[config.mk]
export PLATFORM = ihp-sg13g2
export DESIGN_NAME = seg_scan_driver
export DESIGN_NICKNAME = d
export VERILOG_FILES = /design/src/rtl/seg_scan_pkg.sv /design/src/rtl/scan_prescaler.sv /design/src/rtl/seg_scan_driver.sv
export SDC_FILE = /design/constraint.sdc
export NUM_CORES = 1
export LEC_CHECK = 0
export BUFFER_PORTS_ARGS = -buffer_cell sg13g2_buf_2
export CORE_MARGIN = 18
export CORE_UTILIZATION = 45
export DETAILED_ROUTE_END_ITERATION = 10
export PLACE_DENSITY = 0.72
export SYNTH_ARGS = -nofsm -noshare
export SYNTH_HDL_FRONTEND = slang
export SYNTH_SLANG_ARGS = --single-unit
[constraint.sdc]
create_clock -name clk -period 1.5 [get_ports clk]
set_input_delay 0.15 -clock clk [delete_from_list [all_inputs] [get_ports clk]]
set_output_delay 0.15 -clock clk [all_outputs]
set_load 0.01 [all_outputs]
[src/rtl/seg_scan_pkg.sv]
// Shared constants and helpers for the seven-segment scan driver.
// Digit i of the packed display word occupies bits [SEG_W*i +: SEG_W].
package seg_scan_pkg;

  localparam int DIGITS = 6;
  localparam int SEG_W  = 7;
  localparam int WORD_W = DIGITS * SEG_W;
  localparam int IDX_W  = $clog2(DIGITS);

  localparam logic [SEG_W-1:0]  SEG_OFF  = 7'b1111111;
  localparam logic [DIGITS-1:0] AN_OFF   = '1;
  localparam logic [DIGITS-1:0] AN_ONE   = DIGITS'(1);
  localparam logic [IDX_W-1:0]  LAST_IDX = IDX_W'(DIGITS - 1);

  function automatic logic [SEG_W-1:0] digit_slice(
    input logic [WORD_W-1:0] word,
    input logic [IDX_W-1:0]  i
  );
    return word[SEG_W*i +: SEG_W];
  endfunction

endpackage

[src/rtl/scan_prescaler.sv]
// Digit-slot prescaler: counts 0..DIV-1, flags the last cycle of a slot
// (tick) and the leading BLANK cycles of a slot (in_blank).
module scan_prescaler #(
  parameter int DIV   = 50000,
  parameter int BLANK = 2
) (
  input  logic clk,
  input  logic reset,
  output logic tick,
  output logic in_blank
);

  localparam int CNT_W = (DIV > 1) ? $clog2(DIV) : 1;
  localparam logic [CNT_W-1:0] CNT_LAST  = CNT_W'(DIV - 1);
  localparam logic [CNT_W-1:0] CNT_BLANK = CNT_W'(BLANK);

  logic [CNT_W-1:0] cnt_q, cnt_d;

  assign tick     = (cnt_q == CNT_LAST);
  assign in_blank = (cnt_q < CNT_BLANK);

  always_comb begin
    cnt_d = cnt_q + 1'b1;
    if (tick) cnt_d = '0;
  end

  always_ff @(posedge clk) begin
    if (reset) cnt_q <= '0;
    else       cnt_q <= cnt_d;
  end

endmodule

[src/rtl/seg_scan_driver.sv]
// Time-multiplexed six-digit seven-segment driver with frame-aligned word swap.
// Optional SEG_GHOST_BLANK_EN darkens the first BLANK cycles of every digit slot.
module seg_scan_driver
  import seg_scan_pkg::*;
#(
  parameter int DIV   = 50000,
  parameter int BLANK = 2
) (
  input  logic              clk,
  input  logic              reset,
  input  logic              load,
  input  logic [WORD_W-1:0] display,
  output logic              ready,
  output logic [SEG_W-1:0]  seg,
  output logic [DIGITS-1:0] an,
  output logic              frame_done
);

  logic tick, in_blank;
  logic wrap, accept;

  logic [IDX_W-1:0]  idx_q, idx_d;
  logic [WORD_W-1:0] active_q, active_d;
  logic [WORD_W-1:0] pending_q, pending_d;
  logic              pend_v_q, pend_v_d;

  scan_prescaler #(
    .DIV  (DIV),
    .BLANK(BLANK)
  ) u_prescaler (
    .clk     (clk),
    .reset   (reset),
    .tick    (tick),
    .in_blank(in_blank)
  );

  assign wrap   = tick && (idx_q == LAST_IDX);
  assign accept = load && !pend_v_q;

  // A load on the wrap cycle only happens with pend_v clear, so it never
  // collides with the swap and lands in pending for the following frame.
  always_comb begin
    idx_d     = idx_q;
    active_d  = active_q;
    pending_d = pending_q;
    pend_v_d  = pend_v_q;
    if (tick) idx_d = wrap ? '0 : idx_q + 1'b1;
    if (wrap && pend_v_q) begin
      active_d = pending_q;
      pend_v_d = 1'b0;
    end
    if (accept) begin
      pending_d = display;
      pend_v_d  = 1'b1;
    end
  end

  always_ff @(posedge clk) begin
    if (reset) begin
      idx_q     <= '0;
      active_q  <= '0;
      pending_q <= '0;
      pend_v_q  <= 1'b0;
    end else begin
      idx_q     <= idx_d;
      active_q  <= active_d;
      pending_q <= pending_d;
      pend_v_q  <= pend_v_d;
    end
  end

  assign ready      = !pend_v_q;
  assign frame_done = wrap;

  always_comb begin
    an  = ~(AN_ONE << idx_q);
    seg = ~digit_slice(active_q, idx_q);
`ifdef SEG_GHOST_BLANK_EN
    if (in_blank) begin
      an  = AN_OFF;
      seg = SEG_OFF;
    end
`endif
  end

`ifndef SEG_GHOST_BLANK_EN
  logic unused_in_blank;
  assign unused_in_blank = in_blank;
`endif

endmodule

After elaboration in Yosys (flattened, before gate mapping) --
Index checks and enable logic that the tools add are counted.
Storage, ports and cells: register bits 104, latch bits 0, bits in writable memories 0, memory bits (read-only) 0, memories 0
Operators by class: $add $sub $neg 2, $mul 1, divide/modulo/power cells 0, magnitude comparators 0, equal/unequal tests 2, shift operators 2, multiplexer cells 3, bitwise gates (word level) 2, reduce and logical (&&, ||, !) cells 6
Operator list (count):
- variable part select 42 x 7 -> 7 bit | 1
- adder 16 x 1 -> 16 bit (second input constant) | 1
- equality test 16 bit (second input constant) | 1
- NOT 7 bit | 1
- multiplier 3 x 3 -> 6 bit (first input constant) | 1
- NOT 6 bit | 1
- left shift 1 x 3 -> 6 bit (first input constant) | 1
- adder 3 x 1 -> 3 bit (second input constant) | 1
- equality test 3 bit (second input constant) | 1
- logical AND 1 bit | 3
- two-way mux 3 bit | 1
- two-way mux 1 bit | 2
- nonzero test 2 bit | 1
- OR reduction 2 bit | 1
- zero test 1 bit | 1

Depth between registers and ports, before layout --
Gate-level depths: netlist (run 1).
word-level depth 5, mapped depth 8, gate-level depth less buffers 5

Hierarchy --
A second synthesis (run 1) with hierarchy kept.
Second synthesis, totals: cell total of the unflattened synthesis 546, area total of the unflattened synthesis 9296.4 um2
By module, submodules not included:
- seg_scan_driver | times used 1, cells each 458, area an instance 7745.1 um2, sequential area each 4311.0 um2
- scan_prescaler | times used 1, cells each 88, area an instance 1551.3 um2, sequential area each 783.8 um2

Worst setup path before layout (run 1) --
Ideal clock, no wire load.
path kind register to register, from reg u_prescaler.cnt_q[0], to reg active_q[10], data arrival time 1.202 ns, data required time 1.378 ns, slack 0.176 ns, stages on the path, launching flop included 9, path buffers 4, clock period less this slack 1.324 ns, cells stage by stage dfrbpq_1 buf_8 and4_1 buf_8 nand4_1 nor4_2 buf_8 buf_16 mux2_1
Between the ends: word-level cells in the longest chain between the ends 3
Ends and longest elaborated chain:
- start, declared | line scan_prescaler.sv:17 | logic [CNT_W-1:0] cnt_q, cnt_d;
- start signal, assigned | line scan_prescaler.sv:29 | else cnt_q <= cnt_d;
- equality test 16 bit | line scan_prescaler.sv:19 | assign tick = (cnt_q == CNT_LAST);
- logical AND 1 bit | line seg_scan_driver.sv:37 | assign wrap = tick && (idx_q == LAST_IDX);
- logical AND 1 bit | line seg_scan_driver.sv:48 | if (wrap && pend_v_q) begin
- end signal, assigned | line seg_scan_driver.sv:66 | active_q <= active_d;
- end, declared | line seg_scan_driver.sv:23 | logic [WORD_W-1:0] active_q, active_d;
Every way passes these cells. A chain may end at the register's enable or synchronous reset.

Worst setup path after layout (run 1) --
from reg u_prescaler.cnt_q[0], to reg active_q[19]
The elaborated chain is that of the path after synthesis.

==> flow_metrics.py, run 1 <==
metrics = {
    "critical_path": {
        "crit_slowest_cell": "dfrbpq_1",
        "cp.required_ns": 1.68,
        "critPathCaptureType": "flip-flop",
        "crit_type": "flip-flop to flip-flop",
        "worstPathArrival_ns": 1.61,
        "setup.worst_path.start_class": "flip-flop",
        "critical_path.max_fanout": 8,
        "critPathMaxStageDelay_ns": 0.23,
        "crit_path_cell_trace": "and4_1, nand4_1, nor4_2, buf_8, buf_1, mux2_1",
    },
    "place": {
        "dp_hpwl_mm": 13.4,
        "postPlaceCellArea_sq_um": 10900,
        "io_buffers": 59,
        "place_congestion": 0.485,
        "placed_cells": 742,
    },
    "clock_network": {
        "ctsRootBufferMaster": "buf_8",
        "cts_buffers": 17,
        "cts_max_level": 4,
        "path_clk_slew_ns": 0.03,
        "insertion_delay_ns": 0.30,
        "clockBufferDepth": 2,
        "cts_tree": "done",
        "cts.sink_count": 104,
    },
    "cells_and_area": {
        "nets": 814,
        "multiInputGateArea_sq_um": 3980,
        "finalNonFillerCells": 775,
        "fin_util_pct": 56.4,
        "area_growth_pct": 22.3,
        "antenna_cells": 0,
        "layout-drive-gt1-share_pct": 13.0,
        "n_fill_cell": 1129,
        "final_cell_area_sq_um": 11900,
        "regArea_sq_um": 5100,
    },
    "route": {
        "drcViolationCount": 0,
        "ant_nets": 0,
        "via_per_inst": 5.23,
        "wl_per_cell_um": 21.6,
        "wl_mm": 16.8,
        "dr.first_iter.drc_count": 301,
        "vias": 4057,
        "first_pass_iters": 4,
    },
    "power": {
        "vdd_drop_max_mv": 7.59,
        "fin_total_pwr_uw": 6530,
        "p_leak_uw": 0.638,
        "cellPowerDensity_nw_per_um2": 551,
    },
    "floorplanning": {
        "initial_core_util_pct": 46.1,
        "nWellTaps": 0,
        "die_w_um": 183,
        "die_area_sq_um": 33400,
        "num_io_pins": 60,
        "core_sq_um": 21000,
        "rows": 38,
        "die_h_um": 183,
    },
    "grt": {
        "grt_pass1_wl_mm": 26.5,
        "overflow": 0,
        "grt_max_degree": 17,
        "antenna_found_initial": 0,
        "track_usage_pct": 6.94,
        "grt_pass1_vias": 4168,
    },
    "logic_synthesis": {
        "synth.distinct_cells": 29,
        "synth_compound_area_share_pct": 7.61,
        "ys_ff_latch": 104,
        "synth_area_per_cell_sq_um": 17.3,
        "synthFlopType": "dfrbpq_1",
        "syn_inst": 561,
        "post-synth-top-count-cell": "dfrbpq_1",
        "synth_warnings": 1,
        "synthTopCellsByArea": "dfrbpq_1, mux2_1, nor2b_1",
        "yosysTopAreaCell": "dfrbpq_1",
        "synth-simple-area-share_pct": 22.2,
        "synth_comb_area_leader": "simple AND/OR/NAND/NOR gates",
        "synth_common_cells": "dfrbpq_1, nand2_1, nor2b_1",
        "post_synth_xor_area_fraction_pct": 2.10,
        "netlist_area_sq_um": 9690,
        "muxShareOfSynthArea_pct": 9.04,
        "seq_area_frac_synth_pct": 52.6,
        "synth_top_area_share_pct": 52.6,
    },
    "run": {
        "cap_violations": 0,
    },
    "sta": {
        "drv_slew": 0,
        "fin_worst_skew_ns": 0.00379,
        "whs_ns": 0.0188,
        "final.min_clock_period_ns": 1.43,
        "hold_violations": 0,
        "timing.fmax_mhz": 699,
        "post-route-period-util_pct": 95.3,
        "max_slew_margin_pct": 85.7,
        "worst_slew_pin_slew_ns": 0.358,
        "fanout_violations": 1,
        "setup_viol": 0,
    },
    "hold_path": {
        "worstHoldPathType": "primary input to flip-flop",
    },
    "outcome": {
        "status": "finished, violations left",
        "violations": "max-fanout violations",
    },
}
[area by class of cell]
type,count,area share [%]
sequential,104,43.0
timing repair buffer,134,9.90
inverter,10,0.490
clock inverter,8,0.367
clock buffer,17,6.32
multi-input combinational,398,33.5
tie,104,6.37
[per-stage QoR]
| stage | setup slack (ns) | TNS, ns |
|---|---|---|
| after floorplan | 0.176 | 0 |
| after global placement | 0.0730 | 0 |
| after detailed placement | 0.00382 | 0 |
| after CTS | 0.000373 | 0 |
| after global routing | -0.00685 | -0.00685 |
| final | 0.0701 | 0 |
[placed cells by master (no fill, tap or decap), types with 3 or more instances in the layout]
master and n:
nor2b_1 86, xor2_1 4, tiehi 104, mux2_2 3
o21ai_1 22, buf_16 16, inv_1 16, dlygate4sd3_1 6
xnor2_1 10, mux2_1 45, a22oi_1 10, nand2_1 99
nor3_1 11, buf_1 55, a21oi_1 46, nand4_1 6
nand3_1 9, buf_2 72, nor4_1 3, dfrbpq_1 102
and2_1 5, nor2_1 31
[metal layers]
layer	global-route usage [%]	up-vias	wire length [um]
Metal5	0	-	0
Metal4	0.323	0	459
Metal3	9.78	68	6650
Metal2	18.8	1740	9640
Metal1	-	2249	-
[critical path, delay by kind of cell, from the launching register on]
family | cells | cell delay, ns
buf+inv | 2 | 0.29
mux | 1 | 0.19
simple gates | 3 | 0.59
flops | 1 | 0.23
[worst paths after layout]
| path | startpoint | slack, ns | cells past startpoint | end |
|---|---|---|---|---|
| setup reg to reg | u_prescaler.cnt_q[0] | 0.07 | 6 | active_q[19] |
| setup / recovery | u_prescaler.cnt_q[0] | 0.07 | 6 | active_q[19] |
| hold / removal | display[4] | 0.02 | 3 | pending_q[4] |
| hold reg to reg | pending_q[29] | 0.29 | 2 | pending_q[29] |
[timing repair]
item | in CTS | in global routing
setup buffers | 1 | 1
hold buffers | 0 | 6
resized for setup | 2 | 9
endpoints found under the hold margin | 0 | 6
pin swaps | 1 | 2
setup endpoints to repair | 5 | 17
[state kept, by name, summed over array words and instances (netlist names)]
signal / flops
u_prescaler.cnt_q: 16
pending_q: 42
active_q: 42
idx_q: 3
pend_v_q: 1
[power breakdown]
group	switching, uW	internal [uW]
registers	23.2	3840
logic	141	106
clock network	809	1610
[cells by family (layout without fill, tap and decap cells)]
family | Yosys count | count (layout)
xor+xnor | 14 | 14
simple gates | 257 | 257
mux | 48 | 48
other cells | 1 | 104
buf+inv | 58 | 169
compound gates | 79 | 79
flops | 104 | 104
No activity file was read; power rests on OpenSTA's default activity.
==> inputs of run 2 (changes only) <==
- CORE_MARGIN: 18 -> not set
- REMOVE_ABC_BUFFERS: not set -> 1
==> flow_metrics.py, run 2 (same netlist as run 1, synthesis figures left out) <==
metrics = {
    "grt": {
        "grt_max_degree": 17,
        "grt_pass1_wl_mm": 26.2,
        "grt_pass1_vias": 4175,
        "antenna_found_initial": 0,
        "track_usage_pct": 6.89,
        "overflow": 0,
    },
    "critical_path": {
        "crit_slowest_cell": "dfrbpq_1",
        "rr_endpoint": "active_q[6]",
        "crit_path_cell_trace": "and4_1, buf_2, nand3_1, buf_1, nor3_2, buf_2",
        "cp-startpoint": "u_prescaler.cnt_q[2]",
        "rr_worst_depth": 6,
        "reg2reg_slack_ns": 0.09,
        "crit_family": "simple AND/OR/NAND/NOR gates",
        "cp_common_cell": "buf_2",
        "cp.required_ns": 1.35,
        "r2r-start": "u_prescaler.cnt_q[2]",
        "setup.worst_path.start_class": "flip-flop",
        "critical_path.max_fanout": 5,
        "crit_type": "flip-flop to output port",
        "critPathMaxStageDelay_ns": 0.22,
        "path_buf_inv": 3,
        "worstPathArrival_ns": 1.29,
        "critPathCaptureType": "output port",
    },
    "cells_and_area": {
        "nets": 819,
        "layout-drive-gt1-share_pct": 14.2,
        "antenna_cells": 0,
        "area_growth_pct": 23.9,
        "most-common-layout-cells": "tiehi, dfrbpq_1, nand2_1",
        "reg_top3": "active_q (42), pending_q (42), u_prescaler.cnt_q (16)",
        "mostFrequentLayoutCell": "tiehi",
        "finalNonFillerCells": 780,
    },
    "route": {
        "vias": 4008,
        "ant_nets": 0,
        "first_pass_iters": 4,
        "wl_mm": 16.3,
        "via_per_inst": 5.14,
        "wl_per_cell_um": 20.9,
        "dr.first_iter.drc_count": 147,
        "drcViolationCount": 0,
    },
    "clock_network": {
        "path_clk_slew_ns": 0.03,
        "cts_max_level": 4,
        "clockBufferDepth": 2,
        "ctsRootBufferMaster": "buf_8",
        "insertion_delay_ns": 0.30,
        "cts_tree": "done",
        "cts_buffers": 17,
        "cts.sink_count": 104,
    },
    "floorplanning": {
        "die_area_sq_um": 33000,
        "die_h_um": 182,
        "initial_core_util_pct": 46.1,
        "rows": 38,
        "nWellTaps": 0,
        "core_sq_um": 21000,
        "num_io_pins": 60,
        "die_w_um": 182,
    },
    "outcome": {
        "status": "finished, violations left",
        "violations": "max-fanout violations",
    },
    "sta": {
        "timing.fmax_mhz": 693,
        "setup_viol": 0,
        "post-route-period-util_pct": 96.2,
        "fanout_violations": 1,
        "fin_setup_tns_ns": 0,
        "hold_violations": 0,
        "drv_slew": 0,
        "worst_slew_pin_slew_ns": 0.355,
        "max_slew_margin_pct": 85.8,
        "fin_worst_skew_ns": 0.00916,
        "final.min_clock_period_ns": 1.44,
    },
    "place": {
        "place_congestion": 0.480,
        "dp_hpwl_mm": 12.8,
        "placed_cells": 750,
        "io_buffers": 59,
    },
    "power": {
        "cellPowerDensity_nw_per_um2": 544,
        "p_clk_share_pct": 37.0,
        "p_leak_uw": 0.633,
        "vdd_drop_max_mv": 11.3,
        "intPower_uw": 5560,
        "p_comb_share_pct": 3.9,
        "power.switching_uw": 967,
        "seqPwrFrac_pct": 59.1,
        "swShare_pct": 14.8,
    },
    "run": {
        "cap_violations": 0,
    },
    "hold_path": {
        "whs_endpoint": "pending_q[18]",
        "hold_start": "display[18]",
        "worstHoldPathType": "primary input to flip-flop",
        "min_path_cells": 3,
    },
}
## run 2: cell count changes in the layout (fill, tap and decap cells not counted), moves of 2 or more
cell | before | now
buf_4 | 0 | 5
dlygate4sd3_1 | 6 | 4
buf_8 | 2 | 8
buf_1 | 55 | 51
## run 2: layout make-up
cell class,instances,area (sq um)
timing repair buffer,139,1330
sequential,104,5100
tie,104,755
fill,1137,9020
inverter,10,56.2
clock inverter,8,43.5
multi-input combinational,398,3980
clock buffer,17,749
## run 2: tightest hold or removal path: cells and delay by family
family                 cells  cell delay [ns]
AND/OR/NAND/NOR            1             0.03
buffers and inverters      1             0.06
AO/OA/AOI/OAI              1             0.05
## run 2: repair_timing
| item | CTS | global route |
|---|---|---|
| pin swaps | 0 | 2 |
| setup buffers | 0 | 1 |
| gates cloned | 0 | 0 |
| endpoints found under the hold margin | 2 | 2 |
| setup endpoints to repair | 6 | 8 |
| hold buffers | 2 | 2 |
| gates resized for setup | 5 | 11 |
## run 2: layer usage
layer	GRT usage, %	vias to the layer above	wire length (um)
Metal1	-	2260	-
Metal2	18.5	1696	9660
Metal4	0	0	206
Metal5	0	-	0
Metal3	10.1	52	6430
## run 2: power groups by stage
stage               Sequential (uW)  Clock (uW)  Combinational, uW
finish                         3860        2410                257
floorplan                      3890           0                118
global placement               3890           0                241
global route                   3860        2560                291
CTS                            3860        2460                252
detailed placement             3890           0                248
## run 2: metrics by stage
stage               hold WS (ns)  utilization [%]  setup slack (ns)  cell area, sq um  power (uW)
finish                    0.0183             57.1            0.0574             12000        6530
global route            0.000763             57.1          -0.00494             12000        6720
CTS                    0.0000255             56.8           0.00487             11900        6570
detailed placement         0.289             52.8            0.0847             11100        4140
global placement           0.284             52.7             0.156             11100        4130
floorplan                  0.203                -             -1.34              9870        4000
## run 2: worst max-delay path by stage
stage                             end  slack, ns  cells past startpoint
after CTS                      seg[0]      0.005                      7
after global routing       frame_done     -0.005                      6
final                      frame_done       0.06                      6
after detailed placement  active_q[6]       0.08                      6
after floorplan           active_q[0]      -1.34                      5
after global placement    active_q[2]       0.16                      6
==> inputs of run 3 (changes only) <==
- clock period: 1.5 -> 1.6 ns (I/O delays scaled with it)
==> flow_metrics.py, run 3 (same netlist as run 1, synthesis figures left out) <==
metrics = {
    "outcome": {
        "status": "finished, violations left",
        "violations": "max-fanout violations",
    },
    "power": {
        "p_comb_share_pct": 3.8,
        "cellPowerDensity_nw_per_um2": 519,
        "seqPwrFrac_pct": 59.2,
        "p_clk_share_pct": 37.0,
        "power.switching_uw": 905,
        "intPower_uw": 5200,
        "swShare_pct": 14.8,
        "p_leak_uw": 0.635,
        "vdd_drop_max_mv": 13.4,
        "fin_total_pwr_uw": 6110,
    },
    "sta": {
        "timing.fmax_mhz": 658,
        "hold_violations": 0,
        "fin_worst_skew_ns": 0.0106,
        "fin_setup_tns_ns": 0,
        "worst_slew_pin_slew_ns": 0.336,
        "fanout_violations": 1,
        "max_slew_margin_pct": 86.6,
        "drv_slew": 0,
        "setup_viol": 0,
        "post-route-period-util_pct": 94.9,
        "final.min_clock_period_ns": 1.52,
    },
    "clock_network": {
        "cts_tree": "done",
        "clockBufferDepth": 2,
        "ctsRootBufferMaster": "buf_8",
        "cts_buffers": 17,
        "insertion_delay_ns": 0.30,
        "path_clk_slew_ns": 0.03,
        "cts_hold_buffers": 0,
        "cts_max_level": 4,
        "cts.sink_count": 104,
    },
    "route": {
        "vias": 4040,
        "ant_nets": 0,
        "wl_metal2_mm": 9.66,
        "via_per_inst": 5.25,
        "dr.first_iter.drc_count": 179,
        "wl_metal4_um": 380,
        "routed-wl-metal3_mm": 6.36,
        "wl_per_cell_um": 21.3,
        "first_pass_iters": 4,
        "drcViolationCount": 0,
        "wl_mm": 16.4,
    },
    "place": {
        "dp_hpwl_mm": 13.0,
        "place_congestion": 0.480,
        "io_buffers": 59,
    },
    "critical_path": {
        "crit_path_cell_trace": "and4_1, nand4_1, buf_2, nor4_2, buf_2, buf_2, mux2_1",
        "critical_path.max_fanout": 8,
        "worstPathArrival_ns": 1.69,
        "crit_family": "buffers and inverters",
        "crit_type": "flip-flop to flip-flop",
        "path_buf_inv": 3,
        "rr_endpoint": "active_q[33]",
        "rr_worst_depth": 7,
        "reg2reg_slack_ns": 0.08,
        "cp.required_ns": 1.77,
        "cp_common_cell": "buf_2",
        "crit_slowest_cell": "dfrbpq_1",
        "setup.worst_path.start_class": "flip-flop",
        "critPathMaxStageDelay_ns": 0.23,
        "critPathCaptureType": "flip-flop",
        "r2r-start": "u_prescaler.cnt_q[0]",
    },
    "floorplanning": {
        "initial_core_util_pct": 46.1,
        "num_io_pins": 60,
        "die_area_sq_um": 33000,
        "die_h_um": 182,
        "die_w_um": 182,
        "rows": 38,
        "nWellTaps": 0,
        "core_sq_um": 21000,
    },
    "hold_path": {
        "hold_start": "display[15]",
        "min_path_cells": 3,
        "whs_endpoint": "pending_q[15]",
        "worstHoldPathType": "primary input to flip-flop",
    },
    "cells_and_area": {
        "most-common-layout-cells": "dfrbpq_1, tiehi, nand2_1",
        "layout-drive-gt1-share_pct": 13.8,
        "antenna_cells": 0,
        "area_growth_pct": 21.3,
        "reg_top3": "active_q (42), pending_q (42), u_prescaler.cnt_q (16)",
        "nets": 808,
    },
    "grt": {
        "overflow": 0,
        "track_usage_pct": 6.92,
        "grt_pass1_wl_mm": 26.7,
        "grt_pass1_vias": 4228,
        "antenna_found_initial": 0,
        "grt_max_degree": 17,
    },
    "run": {
        "cap_violations": 0,
    },
}
==> run 3: cell types whose count changed in the layout (fill, tap and decap cells not counted) <==
cell	before	now
inv_1	17	16
nor3_2	3	2
nor3_1	10	11
buf_4	5	2
dfrbpq_2	1	0
buf_2	72	78
buf_8	8	1
inv_2	1	2
dfrbpq_1	103	104
dlygate4sd3_1	4	0
buf_1	51	48
==> run 3: worst max path at each step <==
stage	start	end	cells after the start
2_1_floorplan	idx_q[0]	active_q[0]	5
3_3_place_gp	u_prescaler.cnt_q[0]	active_q[2]	6
3_5_place_dp	u_prescaler.cnt_q[0]	active_q[33]	6
4_1_cts	idx_q[0]	seg[5]	7
5_1_grt	u_prescaler.cnt_q[0]	active_q[33]	7
6_report	u_prescaler.cnt_q[0]	active_q[33]	7
==> run 3: stage by stage <==
stage	area [sq um]	util, %	hold slack [ns]	worst slack [ns]	std cells
finish	11800	55.9	0.0305	0.0811	769
global route	11800	55.9	0.0103	-0.0131	769
CTS	11700	55.8	0.0166	0.00336	768
detailed placement	10900	52.0	0.288	0.0750	743
global placement	10900	52.0	0.283	0.148	741
floorplan	9870	-	0.213	-1.24	616
==> run 3: power groups by stage <==
| stage | Sequential [uW] | Clock, uW | Combinational (uW) |
|---|---|---|---|
| floorplan | 3640 | 0 | 111 |
| global placement | 3650 | 0 | 218 |
| detailed placement | 3650 | 0 | 226 |
| CTS | 3620 | 2300 | 227 |
| global route | 3620 | 2400 | 262 |
| finish | 3620 | 2260 | 229 |
==> run 3: timing repair <==
action                                  in CTS  in global routing
resized for setup                            0                  7
endpoints found under the setup margin       0                 17
setup buffers                                0                  1
==> run 3: worst reg2reg max path, delay by kind of cell, from the launching register on <==
| kind | cells | stage delay (ns) |
|---|---|---|
| flip-flops | 1 | 0.23 |
| buffers and inverters | 3 | 0.49 |
| AND/OR/NAND/NOR | 3 | 0.47 |
| multiplexers | 1 | 0.20 |
==> run 3: cell type report <==
cell class              count  area [sq um]
repair buffers            128          1090
fillers                  1179          9270
multi-input cells         398          3980
flip-flops and latches    104          5090
clock inverters             8          43.5
clock buffers              17           749
inverters                  10          58.1
tie cells                 104           755
==> run 3: layer usage <==
layer / global-route usage (%) / vias up / part of all wire [%]
Metal5: 0 / - / 0
Metal4: 0.190 / 0 / 2.3
Metal3: 9.78 / 59 / 39
Metal2: 18.8 / 1734 / 59
Metal1: - / 2247 / -
